## src/rtl/alu_operand_stage_if.sv

```systemverilog
// Decode->execute bus for alu_operand_stage: upstream instruction fields, writeback snoop
// and the ALU-side operand outputs. slave = the stage itself, master = its environment.
interface alu_operand_stage_if #(
    parameter int XLEN = 32
);
    logic            i_flush;
    logic            i_valid;
    logic            o_ready;
    logic [XLEN-1:0] i_pc;
    logic [XLEN-1:0] i_rs1_data;
    logic [XLEN-1:0] i_rs2_data;
    logic [XLEN-1:0] i_imm;
    logic [4:0]      i_rs1_addr;
    logic [4:0]      i_rs2_addr;
    logic [4:0]      i_rd_addr;
    logic            i_use_pc;
    logic            i_use_imm;
    logic [2:0]      i_alu_op;
    logic            i_sub;
    logic            i_arith_shift;
    logic [2:0]      i_branch_op;
    logic            i_wb_valid;
    logic [4:0]      i_wb_rd;
    logic [XLEN-1:0] i_wb_data;
    logic            o_valid;
    logic            i_ready;
    logic [XLEN-1:0] o_a;
    logic [XLEN-1:0] o_b;
    logic [XLEN-1:0] o_rs2_val;
    logic [2:0]      o_op;
    logic [2:0]      o_branch_op;
    logic            o_sub;
    logic            o_arith_shift;
    logic [XLEN-1:0] o_pc;
    logic [4:0]      o_rd;

    modport slave (
        input  i_flush, i_valid, i_pc, i_rs1_data, i_rs2_data, i_imm,
               i_rs1_addr, i_rs2_addr, i_rd_addr, i_use_pc, i_use_imm,
               i_alu_op, i_sub, i_arith_shift, i_branch_op,
               i_wb_valid, i_wb_rd, i_wb_data, i_ready,
        output o_ready, o_valid, o_a, o_b, o_rs2_val, o_op, o_branch_op,
               o_sub, o_arith_shift, o_pc, o_rd
    );

    modport master (
        output i_flush, i_valid, i_pc, i_rs1_data, i_rs2_data, i_imm,
               i_rs1_addr, i_rs2_addr, i_rd_addr, i_use_pc, i_use_imm,
               i_alu_op, i_sub, i_arith_shift, i_branch_op,
               i_wb_valid, i_wb_rd, i_wb_data, i_ready,
        input  o_ready, o_valid, o_a, o_b, o_rs2_val, o_op, o_branch_op,
               o_sub, o_arith_shift, o_pc, o_rd
    );
endinterface

```

## src/rtl/alu_operand_stage.sv

```systemverilog
// Decode->execute operand stage with a 2-entry skid buffer and registered o_ready.
// Optional writeback forwarding into captured/held rs values: define OPERAND_FWD_EN.
module alu_operand_stage #(
    parameter int XLEN = 32   // the downstream ALU is 32-bit only
) (
    input  logic                 i_clk,
    input  logic                 i_rst,
    alu_operand_stage_if.slave   io_bus
);

    typedef struct packed {
        logic [XLEN-1:0] pc;
        logic [XLEN-1:0] rs1;
        logic [XLEN-1:0] rs2;
        logic [XLEN-1:0] imm;
        logic [4:0]      rs1_addr;
        logic [4:0]      rs2_addr;
        logic [4:0]      rd;
        logic            use_pc;
        logic            use_imm;
        logic [2:0]      op;
        logic            sub;
        logic            arith_shift;
        logic [2:0]      branch_op;
    } entry_t;

    typedef enum logic [1:0] {
        ST_EMPTY = 2'd0,
        ST_FULL  = 2'd1,
        ST_SKID  = 2'd2
    } state_t;

    state_t r_state;
    state_t w_state_nxt;
    logic   r_ready;
    entry_t r_main_p1;
    entry_t r_skid_p1;
    entry_t w_in_p0;
    entry_t w_in_fwd_p0;
    entry_t w_main_fwd_p1;
    entry_t w_skid_fwd_p1;
    entry_t w_main_nxt;
    entry_t w_skid_nxt;
    logic   w_vld_p1;
    logic   w_accept;
    logic   w_xfer;

    function automatic logic [XLEN-1:0] fwd_val(
        input logic [XLEN-1:0] val,
        input logic [4:0]      addr,
        input logic            wb_v,
        input logic [4:0]      wb_rd,
        input logic [XLEN-1:0] wb_d
    );
        // x0 is hard-wired zero and must never pick up a writeback value
        return (wb_v && (wb_rd != 5'd0) && (wb_rd == addr)) ? wb_d : val;
    endfunction

    function automatic entry_t fwd_entry(
        input entry_t          e,
        input logic            wb_v,
        input logic [4:0]      wb_rd,
        input logic [XLEN-1:0] wb_d
    );
        entry_t r;
        r     = e;
        r.rs1 = fwd_val(e.rs1, e.rs1_addr, wb_v, wb_rd, wb_d);
        r.rs2 = fwd_val(e.rs2, e.rs2_addr, wb_v, wb_rd, wb_d);
        return r;
    endfunction

    // ---- stage p0: incoming instruction fields ----
    always_comb begin
        w_in_p0             = '0;
        w_in_p0.pc          = io_bus.i_pc;
        w_in_p0.rs1         = io_bus.i_rs1_data;
        w_in_p0.rs2         = io_bus.i_rs2_data;
        w_in_p0.imm         = io_bus.i_imm;
        w_in_p0.rs1_addr    = io_bus.i_rs1_addr;
        w_in_p0.rs2_addr    = io_bus.i_rs2_addr;
        w_in_p0.rd          = io_bus.i_rd_addr;
        w_in_p0.use_pc      = io_bus.i_use_pc;
        w_in_p0.use_imm     = io_bus.i_use_imm;
        w_in_p0.op          = io_bus.i_alu_op;
        w_in_p0.sub         = io_bus.i_sub;
        w_in_p0.arith_shift = io_bus.i_arith_shift;
        w_in_p0.branch_op   = io_bus.i_branch_op;
    end

`ifdef OPERAND_FWD_EN
    assign w_in_fwd_p0   = fwd_entry(w_in_p0,   io_bus.i_wb_valid, io_bus.i_wb_rd, io_bus.i_wb_data);
    assign w_main_fwd_p1 = fwd_entry(r_main_p1, io_bus.i_wb_valid, io_bus.i_wb_rd, io_bus.i_wb_data);
    assign w_skid_fwd_p1 = fwd_entry(r_skid_p1, io_bus.i_wb_valid, io_bus.i_wb_rd, io_bus.i_wb_data);
`else
    logic w_unused_fwd;
    assign w_in_fwd_p0   = w_in_p0;
    assign w_main_fwd_p1 = r_main_p1;
    assign w_skid_fwd_p1 = r_skid_p1;
    assign w_unused_fwd  = ^{io_bus.i_wb_valid, io_bus.i_wb_rd, io_bus.i_wb_data,
                             r_main_p1.rs1_addr, r_main_p1.rs2_addr};
`endif

    assign w_vld_p1 = (r_state != ST_EMPTY);
    assign w_accept = io_bus.i_valid && r_ready;
    assign w_xfer   = w_vld_p1 && io_bus.i_ready;

    always_comb begin
        w_state_nxt = r_state;
        w_main_nxt  = w_main_fwd_p1;
        w_skid_nxt  = w_skid_fwd_p1;
        if (io_bus.i_flush) begin
            w_state_nxt = ST_EMPTY;
        end else begin
            case (r_state)
                ST_EMPTY: begin
                    if (w_accept) begin
                        w_state_nxt = ST_FULL;
                        w_main_nxt  = w_in_fwd_p0;
                    end
                end
                ST_FULL: begin
                    if (w_accept && !w_xfer) begin
                        w_state_nxt = ST_SKID;
                        w_skid_nxt  = w_in_fwd_p0;
                    end else if (w_xfer && !w_accept) begin
                        w_state_nxt = ST_EMPTY;
                    end else if (w_xfer && w_accept) begin
                        w_main_nxt  = w_in_fwd_p0;
                    end
                end
                ST_SKID: begin
                    if (w_xfer) begin
                        w_state_nxt = ST_FULL;
                        w_main_nxt  = w_skid_fwd_p1;
                    end
                end
                default: w_state_nxt = ST_EMPTY;
            endcase
        end
    end

    // ---- stage p1: main/skid entries ----
    always_ff @(posedge i_clk) begin
        if (i_rst) begin
            r_state   <= ST_EMPTY;
            r_ready   <= 1'b1;
            r_main_p1 <= '0;
        end else begin
            r_state   <= w_state_nxt;
            r_ready   <= (w_state_nxt != ST_SKID);
            r_main_p1 <= w_main_nxt;
        end
    end

    always_ff @(posedge i_clk) begin
        r_skid_p1 <= w_skid_nxt;
    end

    assign io_bus.o_ready       = r_ready;
    assign io_bus.o_valid       = w_vld_p1;
    assign io_bus.o_a           = r_main_p1.use_pc  ? r_main_p1.pc  : r_main_p1.rs1;
    assign io_bus.o_b           = r_main_p1.use_imm ? r_main_p1.imm : r_main_p1.rs2;
    assign io_bus.o_rs2_val     = r_main_p1.rs2;
    assign io_bus.o_op          = r_main_p1.op;
    assign io_bus.o_branch_op   = r_main_p1.branch_op;
    assign io_bus.o_sub         = r_main_p1.sub;
    assign io_bus.o_arith_shift = r_main_p1.arith_shift;
    assign io_bus.o_pc          = r_main_p1.pc;
    assign io_bus.o_rd          = r_main_p1.rd;

endmodule
```

## src/flat_wrapper.sv

```systemverilog
// flat-port wrapper written by rule: the top's interface ports become plain ports
module alu_operand_stage_flat 
#(
    parameter int XLEN = 32                                       
)
  (i_clk, i_rst, io_bus_i_flush, io_bus_i_valid, io_bus_i_pc, io_bus_i_rs1_data, io_bus_i_rs2_data, io_bus_i_imm, io_bus_i_rs1_addr, io_bus_i_rs2_addr, io_bus_i_rd_addr, io_bus_i_use_pc, io_bus_i_use_imm, io_bus_i_alu_op, io_bus_i_sub, io_bus_i_arith_shift, io_bus_i_branch_op, io_bus_i_wb_valid, io_bus_i_wb_rd, io_bus_i_wb_data, io_bus_i_ready, io_bus_o_ready, io_bus_o_valid, io_bus_o_a, io_bus_o_b, io_bus_o_rs2_val, io_bus_o_op, io_bus_o_branch_op, io_bus_o_sub, io_bus_o_arith_shift, io_bus_o_pc, io_bus_o_rd);
  alu_operand_stage_if #(.XLEN(XLEN)) io_bus_i ();
  input  logic i_clk;
  input  logic i_rst;
  input wire logic [$bits(io_bus_i.i_flush)-1:0] io_bus_i_flush;
  input wire logic [$bits(io_bus_i.i_valid)-1:0] io_bus_i_valid;
  input wire logic [$bits(io_bus_i.i_pc)-1:0] io_bus_i_pc;
  input wire logic [$bits(io_bus_i.i_rs1_data)-1:0] io_bus_i_rs1_data;
  input wire logic [$bits(io_bus_i.i_rs2_data)-1:0] io_bus_i_rs2_data;
  input wire logic [$bits(io_bus_i.i_imm)-1:0] io_bus_i_imm;
  input wire logic [$bits(io_bus_i.i_rs1_addr)-1:0] io_bus_i_rs1_addr;
  input wire logic [$bits(io_bus_i.i_rs2_addr)-1:0] io_bus_i_rs2_addr;
  input wire logic [$bits(io_bus_i.i_rd_addr)-1:0] io_bus_i_rd_addr;
  input wire logic [$bits(io_bus_i.i_use_pc)-1:0] io_bus_i_use_pc;
  input wire logic [$bits(io_bus_i.i_use_imm)-1:0] io_bus_i_use_imm;
  input wire logic [$bits(io_bus_i.i_alu_op)-1:0] io_bus_i_alu_op;
  input wire logic [$bits(io_bus_i.i_sub)-1:0] io_bus_i_sub;
  input wire logic [$bits(io_bus_i.i_arith_shift)-1:0] io_bus_i_arith_shift;
  input wire logic [$bits(io_bus_i.i_branch_op)-1:0] io_bus_i_branch_op;
  input wire logic [$bits(io_bus_i.i_wb_valid)-1:0] io_bus_i_wb_valid;
  input wire logic [$bits(io_bus_i.i_wb_rd)-1:0] io_bus_i_wb_rd;
  input wire logic [$bits(io_bus_i.i_wb_data)-1:0] io_bus_i_wb_data;
  input wire logic [$bits(io_bus_i.i_ready)-1:0] io_bus_i_ready;
  output wire logic [$bits(io_bus_i.o_ready)-1:0] io_bus_o_ready;
  output wire logic [$bits(io_bus_i.o_valid)-1:0] io_bus_o_valid;
  output wire logic [$bits(io_bus_i.o_a)-1:0] io_bus_o_a;
  output wire logic [$bits(io_bus_i.o_b)-1:0] io_bus_o_b;
  output wire logic [$bits(io_bus_i.o_rs2_val)-1:0] io_bus_o_rs2_val;
  output wire logic [$bits(io_bus_i.o_op)-1:0] io_bus_o_op;
  output wire logic [$bits(io_bus_i.o_branch_op)-1:0] io_bus_o_branch_op;
  output wire logic [$bits(io_bus_i.o_sub)-1:0] io_bus_o_sub;
  output wire logic [$bits(io_bus_i.o_arith_shift)-1:0] io_bus_o_arith_shift;
  output wire logic [$bits(io_bus_i.o_pc)-1:0] io_bus_o_pc;
  output wire logic [$bits(io_bus_i.o_rd)-1:0] io_bus_o_rd;
  assign io_bus_i.i_flush = io_bus_i_flush;
  assign io_bus_i.i_valid = io_bus_i_valid;
  assign io_bus_i.i_pc = io_bus_i_pc;
  assign io_bus_i.i_rs1_data = io_bus_i_rs1_data;
  assign io_bus_i.i_rs2_data = io_bus_i_rs2_data;
  assign io_bus_i.i_imm = io_bus_i_imm;
  assign io_bus_i.i_rs1_addr = io_bus_i_rs1_addr;
  assign io_bus_i.i_rs2_addr = io_bus_i_rs2_addr;
  assign io_bus_i.i_rd_addr = io_bus_i_rd_addr;
  assign io_bus_i.i_use_pc = io_bus_i_use_pc;
  assign io_bus_i.i_use_imm = io_bus_i_use_imm;
  assign io_bus_i.i_alu_op = io_bus_i_alu_op;
  assign io_bus_i.i_sub = io_bus_i_sub;
  assign io_bus_i.i_arith_shift = io_bus_i_arith_shift;
  assign io_bus_i.i_branch_op = io_bus_i_branch_op;
  assign io_bus_i.i_wb_valid = io_bus_i_wb_valid;
  assign io_bus_i.i_wb_rd = io_bus_i_wb_rd;
  assign io_bus_i.i_wb_data = io_bus_i_wb_data;
  assign io_bus_i.i_ready = io_bus_i_ready;
  assign io_bus_o_ready = io_bus_i.o_ready;
  assign io_bus_o_valid = io_bus_i.o_valid;
  assign io_bus_o_a = io_bus_i.o_a;
  assign io_bus_o_b = io_bus_i.o_b;
  assign io_bus_o_rs2_val = io_bus_i.o_rs2_val;
  assign io_bus_o_op = io_bus_i.o_op;
  assign io_bus_o_branch_op = io_bus_i.o_branch_op;
  assign io_bus_o_sub = io_bus_i.o_sub;
  assign io_bus_o_arith_shift = io_bus_i.o_arith_shift;
  assign io_bus_o_pc = io_bus_i.o_pc;
  assign io_bus_o_rd = io_bus_i.o_rd;
  alu_operand_stage #(.XLEN(XLEN)) u_core (.i_clk(i_clk), .i_rst(i_rst), .io_bus(io_bus_i));
endmodule
```

## config.mk

```make
export PLATFORM = asap7
export DESIGN_NAME = alu_operand_stage_flat
export DESIGN_NICKNAME = d
export VERILOG_FILES = /design/src/rtl/alu_operand_stage_if.sv /design/src/rtl/alu_operand_stage.sv /design/src/flat_wrapper.sv
export SDC_FILE = /design/constraint.sdc
export NUM_CORES = 1
export LEC_CHECK = 0
export BUFFER_PORTS_ARGS = -buffer_cell BUFx2_ASAP7_75t_R
export CORE_MARGIN = 1.2
export CORE_UTILIZATION = 28
export CORNER = BC
export CTS_CLUSTER_DIAMETER = 20
export DETAILED_ROUTE_END_ITERATION = 7
export PLACE_DENSITY_LB_ADDON = 0.3
export SYNTH_ARGS = -nofsm -noshare
export SYNTH_HDL_FRONTEND = slang
export SYNTH_SLANG_ARGS = --single-unit
```

## constraint.sdc

```tcl
# times in ps, capacitances in fF
create_clock -name i_clk -period 230 [get_ports i_clk]
set_clock_uncertainty 10 [all_clocks]
set_input_delay 46 -clock i_clk [delete_from_list [all_inputs] [get_ports i_clk]]
set_output_delay 46 -clock i_clk [all_outputs]
set_load 1 [all_outputs]
```

==> results_dict.tcl, run 1 <==
set metrics [dict create \
    cts.sink_count 289 \
    synthCells 1780 \
    clk_latency_ps 71 \
    row_count 101 \
    place_ws_ps 4.76 \
    drt_iter0_markers 324 \
    post-route-min-period_ps 262 \
    crit_family "buffers and inverters" \
    synth_compound_area_frac 0.266 \
    rsz0062_at_grt "true" \
    cp_slowest_cell "DFFHQNx2" \
    startpoint_type "flip-flop" \
    fin_crit_sh 1.14 \
    synthAdderAreaFrac 0 \
    cp.required_ps 174 \
    yosysWarnings 1 \
    drc 0 \
    critical_path_arrival_ps 206 \
    yosys-top-cells-count "289 x DFFHQNx1, 287 x AO21x1, 286 x AND3x1" \
    yosys.area_share.xor_xnor 0 \
    status "finished with violations" \
    cp_num_buf_inv 3 \
    vias 17900 \
    synth_top_area_share 0.393 \
    track_usage 0.0785 \
    start_util 0.285 \
    htree_levels 1 \
    hp-class "in2reg" \
    worst_path_largest_cell_delay_ps 49 \
    syn_nets 1976 \
    die_area_sq_um 905 \
    synth-async-reset-ratio 0 \
    leakagePower_nw 191 \
    fin_ws_ps -31.9 \
    tns_ps -2477 \
    worst_hold_slack_ps 4.10 \
    io_buffers 290 \
    slew_violations 0 \
    core_area_sq_um 752 \
    antenna_cells 0 \
    die_x_microns 30.1 \
    grt_pass1_wl_microns 9140 \
    yosysMostFrequentCell "DFFHQNx1" \
    root_buffer "BUFx8" \
    ys_seq_area_frac 0.393 \
    fillCellCount 3627 \
    hold_violations 0 \
    multiInputGateArea_sq_um 105 \
    die_y_microns 30.1 \
    clock.fmax_mhz 3820 \
    ios 339 \
    ir_drop_uv 7280 \
    overflow 0 \
    area_growth_pct 36.6 \
    gp_congestion 0.543 \
    worstMarginPinSlew_ps 142 \
    crit_path_max_fanout 7 \
    ys.flop_type "DFFHQNx1" \
    fin_nets 2581 \
    synth_largest_area_cell "DFFHQNx1" \
    p_per_area_nw_per_um2 19600 \
    ys_ff_latch 289 \
    cp_cell_sequence "BUFx6f > BUFx12f > NAND2x2 > OA21x2 > BUFx3" \
    ctsLongestPathBuffers 3 \
    finalPower_mw 5.74 \
    dpl.hpwl_microns 4090 \
    yosysUniqueCellTypes 18 \
    grt_max_degree 83 \
    clkTransAtPathRegs_ps 17 \
    max-slew-margin-rel 0.557 \
    routed_wirelength_microns 6500 \
    synth_comb_area_leader "compound AO/OA/AOI/OAI gates" \
    violations "setup timing" \
    synth_simple_gate_area_share 0.206 \
    max_cap_viol_count 0 \
    syn_avg_cell_area_sq_um 0.121 \
    firstDrtPassIters 5 \
    drive_gt1_frac 0.406 \
    worstSetupPathType "reg2out" \
    setup_viol 189 \
    ant_nets 0 \
    cts_tree "done" \
    grt_pass1_vias 16400 \
    end_kind "primary output" \
    seq_area_sq_um 84.3 \
    synthTopCellsByArea "DFFHQNx1 39%, AOI211x1 12%, AO21x1 12%, AND3x1 12%, BUFx2 6.9%" \
    wl_per_cell_microns 2.45 \
    cts_buffers 18 \
    syn_area_sq_um 215 \
    routed_via_density 6.77 \
]
## state kept, by name, indices dropped and copies added, names as in the netlist
signal                       flops
u_core.r_main_p1                66
u_core.io_bus.o_ready            1
u_core.r_state                   2
u_core.io_bus.o_branch_op        3
u_core.r_skid_p1               143
u_core.io_bus.o_rs2_val         32
u_core.io_bus.o_arith_shift      1
u_core.io_bus.o_rd               5
u_core.io_bus.o_pc              32
u_core.io_bus.o_sub              1
u_core.io_bus.o_op               3
## power by group
part | switching (mW) | internal [mW] | total, mW
registers | 0.245 | 2.41 | 2.66
clock network | 0.721 | 0.861 | 1.58
logic | 0.593 | 0.910 | 1.50
total | 1.56 | 4.18 | 5.74
## per-layer routing
metal	vias up	global-route usage	wire length, microns
M6	0	0	0
M3	1001	0.154	3050
M2	9719	0.193	2690
M7	-	0	0
M5	0	0.0172	215
M1	7008	-	-
M4	195	0.0175	543
## final cells by class
| cell class | count | area share |
|---|---|---|
| clock inverters | 2 | 0.000796 |
| well taps | 253 | 0.0252 |
| clock buffers | 27 | 0.0241 |
| inverters | 258 | 0.0387 |
| repair buffers | 816 | 0.266 |
| flip-flops and latches | 289 | 0.288 |
| multi-input cells | 1002 | 0.357 |
## final timing paths
check | from | endpoint | slack, ps | cells past startpoint
setup / recovery | u_core.r_main_p1[9] | io_bus_o_a[12] | -32 | 5
hold / removal | io_bus_i_alu_op[0] | u_core.r_skid_p1[5] | 4 | 4
setup reg to reg | u_core.r_state[0] | u_core.r_main_p1[103] | -17 | 9
hold reg to reg | u_core.r_skid_p1[27] | u_core.r_skid_p1[27] | 39 | 2
## metrics by stage
stage	cell area, sq um	std cells	utilization
after floorplan	215	1780	-
after global placement	238	2191	0.316
after detailed placement	238	2191	0.316
after CTS	273	2563	0.363
after global routing	293	2647	0.390
final	293	2647	0.390
## kinds of logic after synthesis
family | count (synthesis)
compound gates | 497
flops | 289
buf+inv | 489
simple gates | 505
## repair_timing
| action | 4_1_cts | 5_1_grt |
|---|---|---|
| gates resized for setup | 70 | 245 |
| setup buffers | 8 | 52 |
| cloned | 7 | 35 |
| endpoints found under the hold margin | 284 | 0 |
| setup endpoints to repair | 65 | 206 |
| pin swaps | 10 | 43 |
| hold buffers | 328 | 0 |
## cell usage in the layout (no fill, tap or decap), types with 3 or more instances in the layout
master,instances
BUFx12f,55
NOR2x1,143
NAND2x2,54
BUFx4,5
AOI211x1,144
INVx1,256
BUFx2,571
BUFx4f,20
BUFx8,7
AO21x1,287
AND3x1,286
OR3x1,3
DFFHQNx1,286
BUFx16f,18
BUFx6f,62
BUFx3,101
OA21x2,64
NAND2x1,13
## worst reg2reg max path: cells and delay by family, from the launching register on
family / cells / stage delay (ps)
and+or+nand+nor: 3 / 65
DFF: 1 / 53
AOI/OAI and AO/OA: 1 / 15
buffers and inverters: 5 / 102
(Power assumes the default switching activity.)
==> run 2: changes to the inputs <==
--- a/config.mk
+++ b/config.mk
@@ -7,5 +7,5 @@
 export LEC_CHECK = 0
 export BUFFER_PORTS_ARGS = -buffer_cell BUFx2_ASAP7_75t_R
-export CORE_MARGIN = 1.2
+export CORE_MARGIN = 2
 export CORE_UTILIZATION = 28
 export CORNER = BC
--- a/constraint.sdc
+++ b/constraint.sdc
@@ -4,3 +4,3 @@
 set_input_delay 46 -clock i_clk [delete_from_list [all_inputs] [get_ports i_clk]]
 set_output_delay 46 -clock i_clk [all_outputs]
-set_load 1 [all_outputs]
+set_load 5 [all_outputs]
==> results_dict.tcl, run 2 (synthesis gave the netlist of run 1 again) <==
set metrics [dict create \
    status "finished with violations" \
    violations "setup timing" \
    clk_latency_ps 68 \
    p_sw_mw 1.75 \
    ios 339 \
    die_area_sq_um 1000 \
    grt_pass1_wl_microns 9570 \
    track_usage 0.0749 \
    routed_via_density 6.95 \
    wl_m2_microns 2910 \
    drc 0 \
    start_util 0.285 \
    finalPower_mw 5.98 \
    largest_reg_flops 143 \
    hp-class "in2reg" \
    die_x_microns 31.7 \
    antenna_cells 0 \
    worst_path_largest_cell_delay_ps 46 \
    io_buffers 290 \
    reg_top3 "u_core.r_skid_p1: 143 flops, u_core.r_main_p1: 66 flops" \
    cp.required_ps 174 \
    fillCellCount 3481 \
    ctsLongestPathBuffers 3 \
    core_area_sq_um 752 \
    utilization 0.409 \
    rsz0062_at_grt "true" \
    cts_buffers 18 \
    row_count 101 \
    wl_per_cell_microns 2.71 \
    vias 18500 \
    overflow 0 \
    m3_length_microns 3360 \
    post-route-min-period_ps 262 \
    clkTransAtPathRegs_ps 14 \
    drive_gt1_frac 0.426 \
    final_common_cell "BUFx2" \
    cts_tree "done" \
    end_kind "primary output" \
    critical_path_arrival_ps 206 \
    firstDrtPassIters 4 \
    fin_crit_sh 1.14 \
    seq_area_sq_um 84.3 \
    cpMostUsedCell "BUFx12f" \
    root_buffer "BUFx8" \
    area_growth_pct 43.4 \
    cts.sink_count 289 \
    max-slew-margin-rel 0.449 \
    worstMarginPinSlew_ps 176 \
    htree_levels 1 \
    p_per_area_nw_per_um2 19400 \
    max_cap_viol_count 0 \
    die_y_microns 31.7 \
    startpoint_type "flip-flop" \
    hold_violations 0 \
    combPwrFrac 0.289 \
    worstSetupPathType "reg2out" \
    ant_nets 0 \
    routed_wirelength_microns 7230 \
    internal-power_mw 4.22 \
    place_ws_ps 1.80 \
    slew_violations 0 \
    leakagePower_nw 216 \
    gp_congestion 0.553 \
    multiInputGateArea_sq_um 107 \
    clkPwrFrac 0.261 \
    dpl.hpwl_microns 4330 \
    clock.fmax_mhz 3810 \
    cp_slowest_cell "DFFHQNx2" \
    cp_cell_sequence "BUFx12f > BUFx12f > NAND2x2 > OA21x2 > BUFx6f" \
    grt_pass1_vias 16200 \
    m4_length_microns 696 \
    p_sw_frac 0.293 \
    drt_iter0_markers 329 \
    setup_viol 301 \
    grt_max_degree 64 \
    final_cell_mix "534 x BUFx2, 287 x AO21x1, 286 x AND3x1, 286 x DFFHQNx1, 256 x INVx1" \
    fin_ws_ps -32.2 \
    ir_drop_uv 7900 \
    crit_path_max_fanout 7 \
    fin_nets 2597 \
    seqPwrFrac 0.450 \
    regMostFlops "u_core.r_skid_p1" \
]
==> run 2: changes by cell type in the layout (fill, tap and decap cells not counted), moves of 8 or more <==
cell / previous run / this run
BUFx6f: 62 / 146
BUFx3: 101 / 39
NOR2x1: 143 / 98
NOR2x2: 2 / 47
BUFx2: 571 / 534
BUFx12f: 55 / 91
NAND2x1: 13 / 21
NAND2x2: 54 / 46
==> run 2: timing repair <==
item / CTS / global route
pin swaps: 38 / 36
setup buffers: 9 / 79
endpoints found under the hold margin: 281 / 1
cloned: 12 / 57
hold buffers: 311 / 1
endpoints found under the setup margin: 65 / 274
resized for setup: 276 / 315
==> run 2: path summary, 6_finish.rpt <==
path,start,to,slack [ps],cells past startpoint
hold / removal,io_bus_i_rs2_data[25],u_core.r_skid_p1[82],5,4
setup / recovery,u_core.r_main_p1[9],io_bus_o_a[23],-32,5
hold reg to reg,u_core.r_skid_p1[42],u_core.r_skid_p1[42],38,2
setup reg to reg,u_core.r_state[0],u_core.r_main_p1[119],-22,6
==> run 2: power by group through the flow <==
stage,clock (mW),combinational (mW),sequential (mW)
3_5_place_dp,0,1.29,2.70
3_3_place_gp,0,1.28,2.70
4_1_cts,1.57,1.59,2.65
2_1_floorplan,0,1.06,2.68
5_1_grt,1.62,1.80,2.70
6_report,1.56,1.73,2.69
==> run 2: metrics by stage <==
stage	cells	area, sq um	hold slack [ps]	TNS (ps)
floorplan	1780	215	31.8	0
global placement	2178	237	38.1	0
detailed placement	2178	237	38.2	0
CTS	2542	279	0.0613	-1799
global route	2666	308	0.610	-6047
finish	2666	308	4.52	-3771
==> run 2: critical path: cells and delay by family, from the launching register on <==
kind,cells,cell delay (ps)
buf+inv,3,54
flops,1,46
compound gates,1,18
simple gates,1,10
==> run 2: per-layer routing <==
metal  GRT usage  share of wire  up-vias
M3         0.147           0.47     1120
M2         0.177           0.40    10100
M7             0              0        -
M6             0              0        0
M1             -              -     7043
M5        0.0188          0.037        0
M4        0.0227          0.096      217
==> run 2: area by class of cell <==
class / instances / area share
Sequential cell: 289 / 0.274
Tap cell: 253 / 0.0240
Inverter: 258 / 0.0369
Multi-Input combinational cell: 1002 / 0.347
Timing Repair Buffer: 832 / 0.294
Clock inverter: 5 / 0.00147
Clock buffer: 27 / 0.0220
==> run 3: changes to the inputs <==
Settings changed: CELL_PAD_IN_SITES_DETAIL_PLACEMENT set to 1, CELL_PAD_IN_SITES_GLOBAL_PLACEMENT set to 2, REMOVE_ABC_BUFFERS set to 1.
==> results_dict.tcl, run 3 (synthesis gave the netlist of run 1 again) <==
set metrics [dict create \
    status "finished with violations" \
    violations "setup timing" \
    start_util 0.285 \
    regMostFlops "u_core.r_skid_p1" \
    p_sw_frac 0.288 \
    gp_congestion 0.527 \
    die_x_microns 31.7 \
    antenna_cells 0 \
    p_per_area_nw_per_um2 20400 \
    clk_latency_ps 68 \
    hold_violations 0 \
    drc 0 \
    crit_path_max_fanout 7 \
    ios 339 \
    critical_path_arrival_ps 212 \
    die_area_sq_um 1000 \
    max_cap_viol_count 0 \
    utilization 0.381 \
    clkPwrFrac 0.273 \
    instances_no_fill 2602 \
    routed_wirelength_microns 6770 \
    drive_gt1_frac 0.387 \
    dpl.hpwl_microns 4300 \
    combPwrFrac 0.274 \
    worstSetupPathType "reg2out" \
    cts_tree "done" \
    wl_m2_microns 2820 \
    post-route-min-period_ps 268 \
    final_cell_mix "568 x BUFx2, 287 x AO21x1, 286 x AND3x1, 286 x DFFHQNx1, 257 x INVx1" \
    internal-power_mw 4.17 \
    slew_violations 0 \
    stdcell_area_sq_um 287 \
    wl_per_cell_microns 2.60 \
    htree_levels 1 \
    largest_reg_flops 143 \
    clkTransAtPathRegs_ps 17 \
    root_buffer "BUFx8" \
    grt_pass1_wl_microns 9690 \
    firstDrtPassIters 3 \
    cp.required_ps 174 \
    tns_ps -2311 \
    fin_crit_sh 1.17 \
    die_y_microns 31.7 \
    fillCellCount 4567 \
    cts_buffers 18 \
    max-slew-margin-rel 0.285 \
    grt_pass1_vias 16700 \
    area_growth_pct 33.7 \
    ant_nets 0 \
    cts.sink_count 289 \
    finalPower_mw 5.85 \
    ir_drop_uv 5610 \
    reg_top3 "u_core.r_skid_p1: 143 flops, u_core.r_main_p1: 66 flops" \
    worstMarginPinSlew_ps 229 \
    startpoint_type "flip-flop" \
    fin_ws_ps -38.1 \
    m3_length_microns 3150 \
    m4_length_microns 582 \
    drt_iter0_markers 220 \
    final_common_cell "BUFx2" \
    track_usage 0.0758 \
    leakagePower_nw 183 \
    row_count 101 \
    core_area_sq_um 752 \
    seqPwrFrac 0.454 \
    io_buffers 290 \
    hp-class "in2reg" \
    setup_viol 152 \
    placed_area_sq_um 237 \
    place_ws_ps 0.819 \
    p_sw_mw 1.68 \
    grt_max_degree 82 \
    rr_worst_depth 9 \
    rsz0062_at_grt "true" \
    hold_path_depth 4 \
    overflow 0 \
    end_kind "primary output" \
    vias 17300 \
    fin_nets 2534 \
    clock.fmax_mhz 3730 \
    ctsLongestPathBuffers 3 \
    worst_hold_slack_ps 3.61 \
    dp.cells 2182 \
    routed_via_density 6.66 \
]
[run 3: changes by cell type in the layout (fill, tap and decap cells not counted), sizes merged]
cell  previous run  this run
INV            263       261
BUF            859       797
[run 3: what timing repair did]
action                     in CTS  in global routing
gates cloned                    7                 17
gates resized for setup       164                134
hold buffers                  313                  8
setup buffers                  10                 39
hold endpoints to repair      285                  8
setup endpoints to repair      65                177
pin swaps                      18                 32
[run 3: final timing paths]
check | slack [ps] | endpoint | from
max reg2reg | -8 | u_core.io_bus.o_pc[7] | u_core.r_state[0]
max | -38 | io_bus_o_a[3] | u_core.r_main_p1[9]
min | 4 | u_core.r_skid_p1[38] | io_bus_i_imm[13]
min reg2reg | 39 | u_core.r_skid_p1[30] | u_core.r_skid_p1[30]
[run 3: routing by layer]
layer / global-route usage / share of wire / up-vias
M1: - / - / 6916
M2: 0.174 / 0.42 / 9516
M3: 0.152 / 0.47 / 731
M4: 0.0272 / 0.086 / 179
M5: 0.0157 / 0.032 / 0
M6: 0 / 0 / 0
M7: 0 / 0 / -
[run 3: final cells by class]
cell class              instances  area [sq um]  share of cell area
clock inverters                 3         0.262            0.000914
inverters                     258          11.3              0.0394
multi-input cells            1002           104               0.362
well taps                     253          7.38              0.0257
flip-flops and latches        289          84.3               0.294
clock buffers                  28          7.13              0.0248
repair buffers                769          72.8               0.254
[run 3: power groups by stage]
| stage | clock (mW) | combinational [mW] | sequential, mW |
|---|---|---|---|
| floorplan | 0 | 1.05 | 2.71 |
| finish | 1.59 | 1.60 | 2.65 |
| global placement | 0 | 1.29 | 2.70 |
| detailed placement | 0 | 1.29 | 2.71 |
| global route | 1.68 | 1.68 | 2.67 |
| CTS | 1.62 | 1.52 | 2.65 |
[run 3: worst max-delay path, cell delays in order (launching register included)]
cell and delay, ps:
DFFHQNx2 54, BUFx12f 18, BUFx12f 19, NAND2x2 7, OA21x2 18, BUFx6f 14
